[config.mk]
export PLATFORM = asap7
export DESIGN_NAME = sdp_rd_addrgen
export DESIGN_NICKNAME = d
export VERILOG_FILES = /design/src/rtl/sdp_rd_addrgen.sv
export SDC_FILE = /design/constraint.sdc
export NUM_CORES = 1
export LEC_CHECK = 0
export BUFFER_PORTS_ARGS = -buffer_cell BUFx2_ASAP7_75t_R
export CAP_MARGIN = 20
export CELL_PAD_IN_SITES_DETAIL_PLACEMENT = 0
export CELL_PAD_IN_SITES_GLOBAL_PLACEMENT = 1
export CORE_AREA = 1.5 1.5 9.6 11.4
export CORNER = TC
export DETAILED_ROUTE_END_ITERATION = 16
export DIE_AREA = 0 0 11.1 12.9
export PLACE_DENSITY_LB_ADDON = 0.1
export SLEW_MARGIN = 20
export SYNTH_ARGS = -nofsm -noshare
export SYNTH_HDL_FRONTEND = slang
export SYNTH_SLANG_ARGS = --single-unit
[constraint.sdc]
# times in ps, capacitances in fF
create_clock -name clk -period 400 [get_ports clk]
set_input_delay 80 -clock clk [delete_from_list [all_inputs] [get_ports clk]]
set_output_delay 80 -clock clk [all_outputs]
set_load 3 [all_outputs]
[src/rtl/sdp_rd_addrgen.sv]
// Burst read-address generator: expands {length, start} commands into a stream of
// consecutive addresses with eot on the last one. Define SDP_RD_ADDRGEN_WRAP_EN for circular
// addressing modulo DEPTH.
module sdp_rd_addrgen #(
  parameter int unsigned W_ADDR = 16,
  parameter int unsigned W_LEN  = 16,
  parameter int unsigned DEPTH  = 2**W_ADDR
) (
  input  logic                    clk,
  input  logic                    rst,
  // command consumer
  input  logic                    cmd_if_valid_i,
  output logic                    cmd_if_ready_o,
  input  logic [W_LEN+W_ADDR-1:0] cmd_if_data_i,
  // address producer
  output logic                    addr_if_valid_o,
  input  logic                    addr_if_ready_i,
  output logic [W_ADDR:0]         addr_if_data_o
);

  typedef enum logic {StIdle, StRun} state_e;

  state_e              state_q, state_d;
  logic [W_ADDR-1:0]   addr_q, addr_d;
  logic [W_LEN-1:0]    cnt_q, cnt_d;
  logic [W_ADDR-1:0]   addr_inc;
  logic [W_ADDR-1:0]   cmd_start;
  logic [W_LEN-1:0]    cmd_len;
  logic                last;
  logic                load;
  logic                cmd_ready;

  if (DEPTH == 0 || DEPTH > (2**W_ADDR)) begin : g_depth_check
    $error("sdp_rd_addrgen: DEPTH must be in 1..2**W_ADDR");
  end

  assign cmd_start = cmd_if_data_i[W_ADDR-1:0];
  assign cmd_len   = cmd_if_data_i[W_LEN+W_ADDR-1:W_ADDR];
  assign last      = (cnt_q == '0);

`ifdef SDP_RD_ADDRGEN_WRAP_EN
  localparam logic [W_ADDR-1:0] LastAddr = W_ADDR'(DEPTH - 1);
  assign addr_inc = (addr_q == LastAddr) ? '0 : addr_q + 1'b1;
`else
  assign addr_inc = addr_q + 1'b1;
`endif

  always_comb begin
    state_d         = state_q;
    addr_d          = addr_q;
    cnt_d           = cnt_q;
    cmd_ready       = 1'b0;
    addr_if_valid_o = 1'b0;
    load            = 1'b0;

    unique case (state_q)
      StIdle: begin
        cmd_ready = 1'b1;
        load      = cmd_if_valid_i;
      end
      StRun: begin
        addr_if_valid_o = 1'b1;
        // a new command may only slip in on the final handshake, keeping the stream gap-free
        cmd_ready       = last & addr_if_ready_i;
        if (addr_if_ready_i) begin
          if (!last) begin
            addr_d = addr_inc;
            cnt_d  = cnt_q - 1'b1;
          end else if (cmd_if_valid_i) begin
            load = 1'b1;
          end else begin
            state_d = StIdle;
          end
        end
      end
      default: state_d = StIdle;
    endcase

    if (load) begin
      if (cmd_len == '0) begin
        state_d = StIdle;
      end else begin
        addr_d  = cmd_start;
        cnt_d   = cmd_len - 1'b1;
        state_d = StRun;
      end
    end
  end

  // Held low during reset so nothing is accepted while the flops are cleared.
  assign cmd_if_ready_o = cmd_ready & rst;
  assign addr_if_data_o = {last, addr_q};

  always_ff @(posedge clk or negedge rst) begin
    if (!rst) begin
      state_q <= StIdle;
      addr_q  <= '0;
      cnt_q   <= '0;
    end else begin
      state_q <= state_d;
      addr_q  <= addr_d;
      cnt_q   <= cnt_d;
    end
  end

endmodule

[asap7_excerpts/config.mk]
# Some lines of asap7/config.mk
# A value set with ?= is a default, which the design's own settings replace.
export DONT_USE_CELLS          = *x1p*_ASAP7* *xp*_ASAP7*
export DONT_USE_CELLS          += SDF* ICG*
export MIN_ROUTING_LAYER       ?= M2
export MIN_CLK_ROUTING_LAYER   ?= M4
export MAX_ROUTING_LAYER       ?= M7
[asap7_excerpts/tech.lef]
# Some lines of asap7/lef/asap7_tech_1x_201209.lef
LAYER M1
  TYPE ROUTING ;
  DIRECTION VERTICAL ;
  PITCH 0.036 ;
  WIDTH 0.018 ;
END M1
LAYER M2
  TYPE ROUTING ;
  DIRECTION HORIZONTAL ;
  WIDTH 0.018 ;
  PITCH 0.045 0.036 ;
END M2
LAYER M3
  TYPE ROUTING ;
  DIRECTION VERTICAL ;
  PITCH 0.036 ;
  WIDTH 0.018 ;
END M3
LAYER M4
  TYPE ROUTING ;
  DIRECTION HORIZONTAL ;
  PITCH 0.048 ;
  WIDTH 0.024 ;
END M4
LAYER M5
  TYPE ROUTING ;
  DIRECTION VERTICAL ;
  PITCH 0.048 ;
  WIDTH 0.024 ;
END M5
LAYER M6
  TYPE ROUTING ;
  DIRECTION HORIZONTAL ;
  PITCH 0.064 ;
  WIDTH 0.032 ;
END M6
LAYER M7
  TYPE ROUTING ;
  DIRECTION VERTICAL ;
  PITCH 0.064 ;
  WIDTH 0.032 ;
  TYPE ROUTING ;
  DIRECTION VERTICAL ;
END M7
# Some lines of asap7/lef/asap7sc7p5t_28_R_1x_220121a.lef
SITE asap7sc7p5t
  CLASS CORE ;
  SIZE 0.054 BY 0.270 ;
END asap7sc7p5t
[asap7_excerpts/setRC.tcl]
# Some lines of asap7/setRC.tcl
# Resistance in kohm and capacitance in fF, per um of wire. Final timing uses extracted values instead.
set_layer_rc -layer M2 -resistance 4.62311E-02 -capacitance 1.84542E-01
set_layer_rc -layer M3 -resistance 3.63251E-02 -capacitance 1.53955E-01
set_layer_rc -layer M4 -resistance 2.03083E-02 -capacitance 1.89434E-01
set_layer_rc -layer M5 -resistance 1.93005E-02 -capacitance 1.71593E-01
set_layer_rc -layer M6 -resistance 1.18619E-02 -capacitance 1.76146E-01
set_layer_rc -layer M7 -resistance 1.25311E-02 -capacitance 1.47030E-01
set_wire_rc -signal -resistance 3.23151E-02 -capacitance 1.73323E-01
set_wire_rc -clock -resistance 5.13971E-02 -capacitance 1.44549E-01
[asap7_excerpts/cells.lib]
/* An excerpt, not the whole library; the values are those that the flow read. It holds, for a
   selection of cell families, the type with the most total area after synthesis (run 1). It also
   covers part of the worst setup path after synthesis (run 1). Delay tables are given for some arcs
   of that path. Where several tables fit an arc's edges, the slowest sets its delay; tables that
   set no delay on this path are left out. All files have the units and conditions of the first.
   Everything else is left out. */
/* asap7/lib/NLDM/asap7sc7p5t_AO_RVT_TT_nldm_211120.lib.gz */
library (asap7sc7p5t_AO_RVT_TT_nldm_211120) {
  delay_model : table_lookup;
  capacitive_load_unit (1,ff);
  leakage_power_unit : "1pW";
  time_unit : "1ps";
  voltage_unit : "1V";
  nom_temperature : 25;
  nom_voltage : 0.7;
  operating_conditions (PVT_0P7V_25C) {
    process : 1;
    temperature : 25;
    voltage : 0.7;
  }
  lu_table_template (delay_template_7x7_x1) {
    variable_1 : input_net_transition;
    variable_2 : total_output_net_capacitance;
  }
  cell (AO21x1_ASAP7_75t_R) {
    area : 0.08748;
    leakage_power () {
      value : 121.333;
    }
    pin (Y) {
      direction : output;
      function : "(A1 * A2) + (B)";
    }
    pin (A1) {
      direction : input;
      capacitance : 0.556025;
    }
    pin (A2) {
      direction : input;
      capacitance : 0.57002;
    }
    pin (B) {
      direction : input;
      capacitance : 0.570737;
    }
  }
  cell (AO21x2_ASAP7_75t_R) {
    area : 0.10206;
    pin (Y) {
      direction : output;
      function : "(A1 * A2) + (B)";
      timing () {
        related_pin : "B";
        timing_sense : positive_unate;
        timing_type : combinational;
        when : "(!A1 * A2)";
        cell_rise (delay_template_7x7_x1) {
          index_1 ("5, 10, 20, 40, 80, 160, 320");
          index_2 ("1.44, 2.88, 5.76, 11.52, 23.04, 46.08, 92.16");
          values ( \
            "15.6328, 18.9114, 24.8906, 36.4369, 59.3044, 104.916, 196.065", \
            "17.4474, 20.7418, 26.7015, 38.2107, 61.1493, 106.752, 197.889", \
            "20.6927, 23.9607, 29.9539, 41.5236, 64.4069, 110.035, 201.192", \
            "25.7721, 29.0122, 35.1681, 46.7278, 69.6303, 115.288, 206.426", \
            "32.6044, 36.0854, 42.1554, 53.7693, 76.815, 122.396, 213.526", \
            "41.605, 45.3627, 51.5856, 63.1861, 86.0922, 131.777, 223.035", \
            "52.6921, 56.9721, 63.6187, 75.3216, 98.082, 143.785, 235.046" \
          );
        }
      }
    }
    pin (A1) {
      direction : input;
      capacitance : 0.556339;
    }
    pin (A2) {
      direction : input;
      capacitance : 0.5718;
    }
    pin (B) {
      direction : input;
      capacitance : 0.572446;
    }
  }
}
/* asap7/lib/NLDM/asap7sc7p5t_SEQ_RVT_TT_nldm_220123.lib */
library (asap7sc7p5t_SEQ_RVT_TT_nldm_220123) {
  cell (DFFASRHQNx1_ASAP7_75t_R) {
    area : 0.37908;
    leakage_power () {
      value : 288.555;
    }
    pin (QN) {
      direction : output;
      function : "IQN";
    }
    pin (CLK) {
      direction : input;
      capacitance : 0.462899;
    }
    pin (D) {
      direction : input;
      capacitance : 0.561679;
    }
    pin (RESETN) {
      direction : input;
      capacitance : 0.73979;
    }
    pin (SETN) {
      direction : input;
      capacitance : 1.07945;
    }
    ff (IQN,IQNN) {
      clear : "!SETN";
      clocked_on : "CLK";
      next_state : "!D";
      preset : "!RESETN";
    }
  }
}
/* asap7/lib/NLDM/asap7sc7p5t_SIMPLE_RVT_TT_nldm_211120.lib.gz */
library (asap7sc7p5t_SIMPLE_RVT_TT_nldm_211120) {
  lu_table_template (delay_template_7x7_x1) {
    variable_1 : input_net_transition;
    variable_2 : total_output_net_capacitance;
  }
  cell (AND3x1_ASAP7_75t_R) {
    area : 0.08748;
    pin (Y) {
      direction : output;
      function : "(A * B * C)";
      timing () {
        related_pin : "A";
        timing_sense : positive_unate;
        timing_type : combinational;
        cell_rise (delay_template_7x7_x1) {
          index_1 ("5, 10, 20, 40, 80, 160, 320");
          index_2 ("0.72, 1.44, 2.88, 5.76, 11.52, 23.04, 46.08");
          values ( \
            "21.9032, 25.6856, 32.1542, 43.9193, 66.7778, 112.209, 202.934", \
            "23.199, 27.0287, 33.423, 45.264, 68.1175, 113.545, 204.27", \
            "26.0651, 29.7847, 36.242, 48.0587, 70.9473, 116.391, 207.117", \
            "30.938, 34.7693, 41.3084, 53.1461, 75.9972, 121.454, 212.187", \
            "37.527, 41.366, 47.9587, 60.032, 83.1851, 128.678, 219.423", \
            "46.8281, 50.8046, 57.4809, 69.4922, 92.6312, 138.593, 229.408", \
            "59.5596, 63.9331, 70.9588, 83.0421, 106.127, 151.84, 243.007" \
          );
        }
      }
    }
    pin (A) {
      direction : input;
      capacitance : 0.589755;
    }
    pin (B) {
      direction : input;
      capacitance : 0.553015;
    }
    pin (C) {
      direction : input;
      capacitance : 0.55229;
    }
  }
  cell (NAND2x1_ASAP7_75t_R) {
    area : 0.08748;
    leakage_power () {
      value : 91.2355;
    }
    pin (Y) {
      direction : output;
      function : "(!A) + (!B)";
    }
    pin (A) {
      direction : input;
      capacitance : 0.990183;
    }
    pin (B) {
      direction : input;
      capacitance : 0.990331;
    }
  }
  cell (OR3x1_ASAP7_75t_R) {
    area : 0.08748;
    pin (Y) {
      direction : output;
      function : "(A) + (B) + (C)";
      timing () {
        related_pin : "A";
        timing_sense : positive_unate;
        timing_type : combinational;
        cell_fall (delay_template_7x7_x1) {
          index_1 ("5, 10, 20, 40, 80, 160, 320");
          index_2 ("0.72, 1.44, 2.88, 5.76, 11.52, 23.04, 46.08");
          values ( \
            "25.7458, 29.3404, 35.2803, 45.5561, 64.7056, 102.143, 176.808", \
            "26.7856, 30.3813, 36.3023, 46.604, 65.7187, 103.179, 177.828", \
            "29.6559, 33.2429, 39.1567, 49.4658, 68.614, 106.062, 180.722", \
            "35.1281, 38.7962, 44.7739, 55.0552, 74.2353, 111.694, 186.353", \
            "43.2963, 47.0516, 53.1983, 63.8639, 83.2008, 120.714, 195.362", \
            "55.0486, 59.0514, 65.3853, 75.8466, 95.5756, 133.269, 208.129", \
            "72.1277, 76.5694, 83.3569, 94.335, 113.851, 151.605, 226.904" \
          );
        }
      }
    }
    pin (A) {
      direction : input;
      capacitance : 0.591509;
    }
    pin (B) {
      direction : input;
      capacitance : 0.553062;
    }
    pin (C) {
      direction : input;
      capacitance : 0.553348;
    }
  }
  cell (XNOR2x2_ASAP7_75t_R) {
    area : 0.16038;
    leakage_power () {
      value : 236.537;
    }
    pin (Y) {
      direction : output;
      function : "(A * B) + (!A * !B)";
    }
    pin (A) {
      direction : input;
      capacitance : 0.972655;
    }
    pin (B) {
      direction : input;
      capacitance : 0.940348;
    }
  }
}
== Use of the excerpt's cells after synthesis (run 1) ==
{| class="wikitable"
|+ Instances and area
! library cell !! number !! area (um^2)
|-
| DFFASRHQNx1 || 33 || 12.510
|-
| XNOR2x2 || 20 || 3.208
|-
| NAND2x1 || 18 || 1.575
|-
| AO21x1 || 17 || 1.487
|-
| AND3x1 || 15 || 1.312
|-
| OR3x1 || 15 || 1.312
|-
| AO21x2 || 6 || 0.612
|-
| types not in the excerpt (22) || 119 || 11.620
|-
| total || 243 || 33.636
|}

== Slew, load and delay along the worst setup path after synthesis (run 1) ==
Ideal clock, no wire load.

* Kind: input -> register
* Input arrival: 80.0 ps

{| class="wikitable"
|+ Arc by arc
! library cell !! timing arc !! edges !! input transition (ps) !! fanout !! load (fF) !! cell delay (ps)
|-
| OR5x1 || E -> Y || fall -> fall || 0.0 || 1 || 0.63 || 43.7
|-
| BUFx3 || A -> Y || fall -> fall || 15.5 || 6 || 4.68 || 24.9
|-
| OR3x1 || A -> Y || fall -> fall || 15.2 || 4 || 3.35 || 39.5
|-
| OR4x1 || D -> Y || fall -> fall || 29.1 || 3 || 2.00 || 47.7
|-
| OAI21x1 || A2 -> Y || fall -> rise || 22.9 || 8 || 4.98 || 31.8
|-
| BUFx6f || A -> Y || rise -> rise || 50.7 || 10 || 7.95 || 30.7
|-
| AND3x1 || A -> Y || rise -> rise || 17.1 || 1 || 0.57 || 24.4
|-
| AO21x2 || B -> Y || rise -> rise || 12.0 || 1 || 0.56 || 16.1
|}

* Data arrival time: 338.9 ps
* Required time: 381.2 ps
* Slack: 42.3 ps

==> qor.csv, run 1 <==
stage,metric,value,unit
worst_setup_path,critPathArrivalTime,298,ps
timing,finalMaxSlewViolations,0,
timing,finalSetupViolCount,0,
floorplan,fp.dieW,11.1,um
synthesis,synth_area_leaders,"DFFASRHQNx1 37%, XNOR2x2 9.5%, NAND2x1 4.7%",
timing,hold_viol_final,0,
route,detail_route.first_pass.iterations,2,
placement,port_buffers,54,
global_routing,grt_overflow,0,
worst_setup_path,critPathCaptureType,output port,
placement,dpl.hpwl,524,um
synthesis,synth.most_common_cell,DFFASRHQNx1,
synthesis,ys_async_sr_fraction,100,%
cts,clockRootBuffer,BUFx2,
worst_setup_path,cp_slowest_cell,DFFASRHQNx1,
synthesis,yosysTopAreaCellShare,37.2,%
timing,hold_ws,44.3,ps
worst_setup_path,critPathLaunchType,register,
timing,fmax,2640,MHz
route,drcViolationCount,0,
status,status,"complete, no violations",
route,viasPerCell,6.04,
worst_setup_path,path_delay_family,simple AND/OR/NAND/NOR gates,
route,drt-total-wl,663,um
route,wl_m4,55,um
timing,grt_setup_unrepaired,no,
synthesis,synth_cell_types,29,
synthesis,syn_area,33.6,um2
cts,clkTransAtPathRegs,32,ps
worst_hold_path,hold_path.class,in -> reg,
run,drv_cap,0,
route,ant_nets,0,
synthesis,synth_common_cells,"33 x DFFASRHQNx1, 22 x INVx1, 20 x XNOR2x2",
layout,nets,370,
cts,cts_tree,built,
floorplan,die_area,143,um2
synthesis,seq_area_frac_synth,37.2,%
floorplan,start_util,43.0,%
cts,cts_sinks,33,
cts,h-tree-depth,2,
power_and_ir_drop,leakagePower,0.0333,uW
synthesis,syn_avg_cell_area,0.138,um2
synthesis,yosysTopAreaCell,DFFASRHQNx1,
route,wl_m3,334,um
global_routing,grt_max_degree,34,
layout,area_growth_syn_to_layout,23.5,%
cts,cts_buffer_depth,2,
placement,routabilityCongestion,0.503,
placement,place_ws,24.7,ps
cts,cts_made_buffers,5,
timing,skew,5.24,ps
layout,drive_above_1_share,40.4,%
synthesis,synth_flop_cell,DFFASRHQNx1,
timing,fin_ws,21.6,ps
worst_setup_path,timing.critical_path.buf_inv,2,
route,vias,2451,
worst_setup_path,critPathMaxStageDelay,74,ps
timing,layout_min_cycle_time,378,ps
synthesis,syn_inst,243,
synthesis,ys_ff_latch,33,
route,drtIter0Drc,46,
global_routing,gr-usage-all-layers,5.82,%
floorplan,design.core.area,78.2,um2
worst_setup_path,worst-setup-path-type,reg -> out,
timing,tns,0,ps
timing,maxSlewHeadroom,68.4,%
power_and_ir_drop,ir_drop,2.34,mV
timing,finalCritPeriodShare,94.6,%
power_and_ir_drop,power_density,7840,nW/um2
placement,dp_cells,399,
synthesis,yosysWarnings,1,
floorplan,die_y,12.9,um
route,wl_per_cell,1.63,um
worst_setup_path,cp_max_fo,8,
worst_setup_path,crit_required,320,ps
layout,final_cells,406,
layout,diodes,0,
cts,clk_latency,51,ps
floorplan,core.rowCount,36,
worst_setup_path,crit_chain,"AND4x1, AND4x2, BUFx3, BUFx2",
floorplan,io_pins,55,
global_routing,grt_pass1_vias,2420,
route,highest_layer,M5,
global_routing,grt_pass1_wl,1.09,mm
timing,worst_pin_slew,101,ps
route,drt-m2-wl,241,um
worst register-to-register path, stage by stage, from the launching register on:
cell and delay [ps]:
DFFASRHQNx1 74, AND4x1 56, AND5x1 50, OA21x2 39, OA21x2 65, AND2x2 39, AO31x2 23
state kept, by name, summed over array words and instances, names as in the netlist:
register,flops
addr_q,16
cnt_q,16
state_q,1
final timing paths:
path | from | end | slack, ps | depth (start not counted)
worst max-delay path | cnt_q[1]$_DFF_PN0_ | addr_if_data_o[16] | 22 | 4
worst max register to register | cnt_q[1]$_DFF_PN0_ | addr_q[11]$_DFF_PN0_ | 39 | 6
max in group asynchronous | rst | cnt_q[12]$_DFF_PN0_ | 314 | 2
worst min register to register | cnt_q[15]$_DFF_PN0_ | cnt_q[15]$_DFF_PN0_ | 79 | 2
worst min-delay path | cmd_if_data_i[10] | addr_q[10]$_DFF_PN0_ | 44 | 2
min in group asynchronous | rst | addr_q[3]$_DFF_PN0_ | 51 | 2
final cells by class:
type,instances,area (um2)
repair buffers,62,4.69
clock buffers,7,0.612
tie cells,33,1.44
inverters,22,0.962
well taps,72,2.10
multi-input cells,177,19.2
fillers,477,36.7
flip-flops and latches,33,12.5
logic make-up after synthesis:
kind of cell,Yosys count,share of synthesized area (%)
other,1,0.130
DFF,33,37.2
buffers and inverters,32,5.59
AOI/OAI and AO/OA,49,15.8
xor gates and xnor gates,29,13.8
and+or+nand+nor,99,27.4
repair_timing:
action                                 CTS  global route
resized for setup                        0             1
hold buffers                             0             0
endpoints found under the hold margin    0             0
setup endpoints to repair                0             1
setup buffers                            0             0
report_power, final:
| group | leakage, uW | internal [uW] | switching (uW) | total, uW |
|---|---|---|---|---|
| combinational | 0.0265 | 75.2 | 56.2 | 131 |
| sequential | 0.00620 | 116 | 22.6 | 139 |
| clock | 0.000648 | 23.5 | 31.7 | 55.2 |
| total | 0.0333 | 215 | 111 | 326 |
layer usage:
layer / vias to the layer above / track usage, %
M1: 983 / -
M2: 1317 / 12.0
M3: 123 / 12.3
M4: 28 / 1.82
M5: 0 / 2.14
M6: 0 / 0
M7: - / 0
cell usage in the layout (no fill, tap or decap), drive strengths merged, types with 4 or more instances in the layout:
cell       count
OR5            4
TIEHI         33
AO21          23
XNOR2         20
BUF           69
AND2          15
AND4           8
AND3          15
OR3           15
OR2            6
AOI21          7
NOR2           5
INV           22
NAND2         18
DFFASRHQN     33
OR4            9
OAI21          7
OA21           6
XOR2           9
per-stage QoR:
stage / utilization [%] / area [um2] / total power [uW]
2_1_floorplan: - / 35.0 / 240
3_3_place_gp: 52.3 / 40.9 / 274
3_5_place_dp: 52.3 / 40.9 / 274
4_1_cts: 53.1 / 41.5 / 328
5_1_grt: 53.1 / 41.5 / 339
6_report: 53.1 / 41.5 / 326
No activity file was read; power rests on OpenSTA's default activity.
==> run 2: changes to the inputs <==
--- a/config.mk
+++ b/config.mk
@@ -9,10 +9,11 @@
 export CAP_MARGIN = 20
 export CELL_PAD_IN_SITES_DETAIL_PLACEMENT = 0
 export CELL_PAD_IN_SITES_GLOBAL_PLACEMENT = 1
-export CORE_AREA = 1.5 1.5 9.6 11.4
+export CORE_AREA = 1.5 1.5 9.5 11.3
 export CORNER = TC
+export CTS_BUF_LIST = BUFx8_ASAP7_75t_R
 export DETAILED_ROUTE_END_ITERATION = 16
-export DIE_AREA = 0 0 11.1 12.9
+export DIE_AREA = 0 0 11 12.8
 export PLACE_DENSITY_LB_ADDON = 0.1
 export SLEW_MARGIN = 20
 export SYNTH_ARGS = -nofsm -noshare
==> run 2 against run 1 <==
First-iteration DRC count decreased by 65%. Setup slack worse by 6.7 ps. Register-to-register slack gained 8 ps. Combinational power barely moved. Global-route usage grew 0.21 points. Critical path depth stayed put. Total power increased by 12%. Die area fell by 1.7%.
==> qor.csv, run 2 (synthesized netlist as in run 1, its figures left out) <==
stage,metric,value,unit,change
power_and_ir_drop,leakagePower,0.0340,uW,+2.1%
floorplan,die_area,141,um2,-1.7%
worst_setup_path,path_common_cell,AND4x1,,
timing,finalMaxSlewViolations,0,,unchanged
timing,finalSetupViolCount,0,,unchanged
worst_setup_path,critPathArrivalTime,305,ps,+7 ps
route,viasPerCell,5.95,,-1.4%
global_routing,grt_max_degree,34,,unchanged
cts,clk_latency,47,ps,-4 ps
cts,clockRootBuffer,BUFx8,,
layout,final_cells,404,,-0.49%
layout,area_growth_syn_to_layout,24.8,%,
timing,finalCritPeriodShare,96.3,%,+1.7 points
global_routing,gr-usage-all-layers,6.03,%,+0.21 points
global_routing,grt_overflow,0,,unchanged
route,drtIter0Drc,16,,-65%
cts,h-tree-depth,2,,unchanged
layout,regArea,12.5,um2,unchanged
worst_setup_path,critPathCaptureType,output port,,
route,drcViolationCount,0,,unchanged
timing,grt_setup_unrepaired,no,,
route,drt-total-wl,668,um,+0.75%
floorplan,fp.dieW,11,um,-0.90%
floorplan,design.core.area,75.0,um2,-4.1%
global_routing,grt_pass1_vias,2404,,-0.66%
worst_setup_path,cp_max_fo,8,,unchanged
layout,reg_top3,"addr_q: 16 flops, cnt_q: 16 flops, state_q: 1 flops",,
timing,layout_min_cycle_time,385,ps,+6.67 ps
worst_hold_path,hold_path.class,in -> reg,,
timing,maxSlewHeadroom,69.0,%,+0.58 points
floorplan,io_pins,55,,unchanged
worst_setup_path,crit_chain,"AND4x1, AND4x1, BUFx3, BUFx2",,
worst_setup_path,critPathMaxStageDelay,75,ps,about the same
timing,tns,0,ps,unchanged
layout,multiInputGateArea,19.2,um2,about the same
placement,port_buffers,54,,unchanged
timing,skew,2.12,ps,-3.12 ps
layout,nets,369,,-0.27%
cts,cts_sinks,33,,unchanged
route,drt-m2-wl,256,um,+6.2%
layout,final_common_cell,BUFx2,,
layout,fillers,449,,-5.9%
worst_setup_path,worst-setup-path-type,reg -> out,,
worst_setup_path,critPathLaunchType,register,,
placement,routabilityCongestion,0.507,,+0.88%
route,wl_m3,326,um,-2.4%
floorplan,start_util,44.8,%,+1.8 points
worst_setup_path,timing.critical_path.buf_inv,2,,unchanged
placement,dpl.hpwl,524,um,unchanged
worst_setup_path,path_delay_family,simple AND/OR/NAND/NOR gates,,
timing,fin_ws,15.0,ps,-6.67 ps
floorplan,core.rowCount,35,,-2.8%
worst_setup_path,cp_slowest_cell,DFFASRHQNx1,,
cts,cts_resized,0,,unchanged
global_routing,grt_pass1_wl,1.10,mm,+1.4%
layout,final_cell_mix,"54 x BUFx2, 33 x DFFASRHQNx1, 33 x TIEHIx1, 22 x INVx1, 20 x XNOR2x2",,
cts,cts_hold_buffers,0,,unchanged
power_and_ir_drop,power_density,8650,nW/um2,+10%
worst_setup_path,rrSetupSlack,47,ps,+8 ps
cts,clkTransAtPathRegs,15,ps,-17 ps
worst_setup_path,crit_required,320,ps,about the same
floorplan,die_y,12.8,um,-0.78%
cts,post-cts-setup-buffers,0,,unchanged
route,wl_per_cell,1.65,um,+1.3%
timing,worst_pin_slew,99.1,ps,-1.87 ps
timing,fmax,2600,MHz,-1.7%
timing,hold_ws,54.0,ps,+9.68 ps
placement,dp_cells,396,,-0.75%
cts,cts_tree,built,,
route,ant_nets,0,,unchanged
power_and_ir_drop,ir_drop,2.44,mV,+3.9%
route,vias,2405,,-1.9%
timing,hold_viol_final,0,,unchanged
status,status,"complete, no violations",,
cts,cts_buffer_depth,2,,unchanged
route,detail_route.first_pass.iterations,4,,+2
layout,diodes,0,,unchanged
run,drv_cap,0,,unchanged
placement,place_ws,16.9,ps,-7.83 ps
cts,cts_made_buffers,5,,unchanged
layout,drive_above_1_share,40.1,%,-0.30 points
route,wl_m4,51,um,-7.3%
-- run 2: changes by cell type in the layout (fill, tap and decap cells not counted), sizes merged --
cell,previous run,this run
BUF,69,68
INV,22,23
-- run 2: worst paths after layout --
path | startpoint | end | depth (start not counted)
max | cnt_q[0]$_DFF_PN0_ | addr_if_data_o[16] | 4
min | cmd_if_data_i[12] | addr_q[12]$_DFF_PN0_ | 2
max reg2reg | cnt_q[0]$_DFF_PN0_ | cnt_q[11]$_DFF_PN0_ | 8
min reg2reg | addr_q[11]$_DFF_PN0_ | addr_q[11]$_DFF_PN0_ | 2
max in group asynchronous | rst | cnt_q[1]$_DFF_PN0_ | 2
min in group asynchronous | rst | cnt_q[13]$_DFF_PN0_ | 2
-- run 2: final cells by class --
class                           instances  area share (%)
Sequential cell                        33            29.8
Inverter                               22            2.29
Tie cell                               33            3.44
Tap cell                               70            4.86
Clock buffer                            7            2.92
Timing Repair Buffer                   61            10.8
Clock inverter                          1           0.139
Multi-Input combinational cell        177            45.7
-- run 2: metrics by stage --
step	total power (uW)	util, %	cell area, um2
after floorplan	240	-	35.0
after CTS	366	56.0	42.0
after global placement	271	54.3	40.7
after detailed placement	272	54.3	40.7
after global routing	378	56.0	42.0
final	363	56.0	42.0
-- run 2: worst register-to-register path: cells and delay by family (launching register included) --
kind,cells,stage delay (ps)
buffers and inverters,2,63
flip-flops,1,75
AO/OA/AOI/OAI,3,66
AND/OR/NAND/NOR,3,132
-- run 2: report_power, final --
group | internal [uW] | total (uW) | leakage (uW) | switching [uW]
sequential | 117 | 142 | 0.00620 | 24.1
clock | 59.7 | 94.1 | 0.00172 | 34.4
combinational | 73.4 | 128 | 0.0261 | 54.1
-- run 2: layer usage --
metal	part of all wire, %	global-route usage [%]
M2	38	12.6
M3	49	12.2
M4	7.6	2.18
M5	4.9	2.48
M6	0	0
M7	0	0
==> run 3: changes to the inputs <==
--- a/config.mk
+++ b/config.mk
@@ -14,7 +14,9 @@
 export CTS_BUF_LIST = BUFx8_ASAP7_75t_R
 export DETAILED_ROUTE_END_ITERATION = 16
 export DIE_AREA = 0 0 11 12.8
+export MAX_ROUTING_LAYER = M5
 export PLACE_DENSITY_LB_ADDON = 0.1
+export SKIP_CTS_REPAIR_TIMING = 1
 export SLEW_MARGIN = 20
 export SYNTH_ARGS = -nofsm -noshare
 export SYNTH_HDL_FRONTEND = slang
==> run 3 against run 2 <==
Clock-buffer cell count unchanged. Critical endpoint unchanged. Cell count stayed put. Wire length up 0.30%. Maximum frequency is essentially flat. Sequential cell count unchanged. Core utilization unchanged. Register-to-register slack got worse by 2 ps. Highest routed layer unchanged. Combinational power about the same. Sequential power is essentially flat.
==> qor.csv, run 3 (synthesized netlist as in run 1, its figures left out) <==
stage,metric,value,unit,change
global_routing,grt_overflow,0,,unchanged
floorplan,design.core.area,75.0,um2,unchanged
worst_setup_path,r2r-start,cnt_q[0]$_DFF_PN0_,,
worst_setup_path,worst-setup-path-type,reg -> out,,
global_routing,busiest_layer,M2,,
layout,final_common_cell,BUFx2,,
global_routing,m3_usage,12.4,%,+0.26 points
layout,nets,369,,unchanged
power_and_ir_drop,leakagePower,0.0340,uW,unchanged
power_and_ir_drop,ir_drop,2.45,mV,+0.61%
worst_setup_path,cp_slowest_cell,DFFASRHQNx1,,
global_routing,grt_pass1_wl,1.11,mm,+0.64%
worst_setup_path,rrSetupSlack,46,ps,-2 ps
floorplan,start_util,44.8,%,unchanged
worst_setup_path,critPathLaunchType,register,,
worst_setup_path,path_common_cell,AND4x1,,
route,viasPerCell,6.00,,+0.83%
worst_setup_path,crit_required,320,ps,about the same
cts,clockRootBuffer,BUFx8,,
worst_setup_path,r2r-end,cnt_q[11]$_DFF_PN0_,,
worst_setup_path,cp_max_fo,8,,unchanged
layout,reg_top3,"addr_q: 16 flops, cnt_q: 16 flops, state_q: 1 flops",,
layout,final_cell_mix,"54 x BUFx2, 33 x DFFASRHQNx1, 33 x TIEHIx1, 22 x INVx1, 20 x XNOR2x2",,
floorplan,die_area,141,um2,unchanged
cts,clk_latency,47,ps,about the same
cts,cts_tree,built,,
route,vias,2425,,+0.83%
layout,diodes,0,,unchanged
worst_setup_path,critPathArrivalTime,305,ps,about the same
cts,clkTransAtPathRegs,15,ps,about the same
route,wl_per_cell,1.66,um,+0.30%
worst_setup_path,crit_chain,"AND4x1, AND4x1, BUFx3, BUFx2",,
timing,tns,0,ps,unchanged
timing,grt_setup_unrepaired,no,,
run,drv_cap,0,,unchanged
worst_setup_path,rr_worst_depth,8,,unchanged
timing,skew,2.30,ps,+0.186 ps
cts,h-tree-depth,2,,unchanged
floorplan,core.rowCount,35,,unchanged
global_routing,grt_pass1_vias,2425,,+0.87%
floorplan,fp.dieW,11,um,unchanged
route,drt-total-wl,670,um,+0.30%
route,drtIter0Drc,33,,+17
worst_setup_path,critPathCaptureType,output port,,
placement,port_buffers,54,,unchanged
floorplan,io_pins,55,,unchanged
timing,finalSetupViolCount,0,,unchanged
power_and_ir_drop,power.total,364,uW,+0.15%
floorplan,die_y,12.8,um,unchanged
worst_setup_path,critPathMaxStageDelay,75,ps,about the same
timing,fmax,2600,MHz,about the same
worst_hold_path,hold_end,addr_q[12]$_DFF_PN0_,,
timing,hold_viol_final,0,,unchanged
route,drcViolationCount,0,,unchanged
cts,cts_made_buffers,5,,unchanged
status,status,"complete, no violations",,
timing,maxSlewHeadroom,69.1,%,+0.096 points
global_routing,grt_max_degree,34,,unchanged
route,ant_nets,0,,unchanged
placement,routabilityCongestion,0.541,,+6.6%
timing,worst_pin_slew,98.8,ps,-0.307 ps
route,detail_route.first_pass.iterations,2,,-2
global_routing,m2_usage,12.6,%,+0.038 points
cts,cts_sinks,33,,unchanged
worst_hold_path,hp-start,cmd_if_data_i[12],,
power_and_ir_drop,power_density,8660,nW/um2,+0.15%
timing,finalCritPeriodShare,96.3,%,about the same
layout,area_growth_syn_to_layout,24.8,%,unchanged
worst_hold_path,hold_path.class,in -> reg,,
global_routing,gr-usage-m4,1.61,%,-0.57 points
layout,drive_above_1_share,40.1,%,unchanged
worst_hold_path,hold_depth,2,,unchanged
placement,dpl.hpwl,529,um,+1.0%
timing,finalMaxSlewViolations,0,,unchanged
cts,cts_buffer_depth,2,,unchanged
timing,layout_min_cycle_time,385,ps,+0.255 ps
global_routing,gr-usage-all-layers,7.82,%,+1.8 points
## run 3: worst max-delay path by stage
stage,cells after the start,startpoint,end,slack (ps)
after floorplan,8,cmd_if_data_i[20],addr_q[3]$_DFF_PN0_,42
after global placement,7,cmd_if_data_i[19],cnt_q[5]$_DFF_PN0_,20
after detailed placement,7,cmd_if_data_i[19],cnt_q[2]$_DFF_PN0_,15
after CTS,4,cnt_q[0]$_DFF_PN0_,addr_if_data_o[16],13
after global routing,4,cnt_q[0]$_DFF_PN0_,addr_if_data_o[16],2
final,4,cnt_q[0]$_DFF_PN0_,addr_if_data_o[16],15
## run 3: routing by layer
metal / wire (um) / share of wire (%)
M6: 0 / 0
M3: 331 / 49
M2: 270 / 40
M5: 30 / 4.5
M7: 0 / 0
M4: 38 / 5.7
## run 3: stage by stage
stage,setup slack (ps),utilization [%],hold slack [ps],cell area [um2],cells
2_1_floorplan,42.3,-,58.8,35.0,275
3_3_place_gp,20.2,54.3,81.1,40.7,396
3_5_place_dp,15.2,54.3,81.3,40.7,396
4_1_cts,13.5,56.0,52.7,42.0,404
5_1_grt,2.04,56.0,52.3,42.0,404
6_report,14.7,56.0,54.0,42.0,404
## run 3: power breakdown
part           total, uW  switching [uW]  internal, uW
clock               94.0            34.3          59.7
combinational        128            54.6          73.4
sequential           142            24.3           117
total                364             113           251
## run 3: cell type report
cell class	count	area (um2)
Fill cell	469	33.0
Multi-Input combinational cell	177	19.2
Sequential cell	33	12.5
Timing Repair Buffer	61	4.55
Tap cell	70	2.04
Tie cell	33	1.44
Clock buffer	7	1.22
Inverter	22	0.962
Clock inverter	1	0.0583
## run 3: worst max-delay path: cells and delay by family, from the launching register on
kind          cells  cell delay [ps]
buf+inv           2               62
simple gates      2              119
flops             1               75
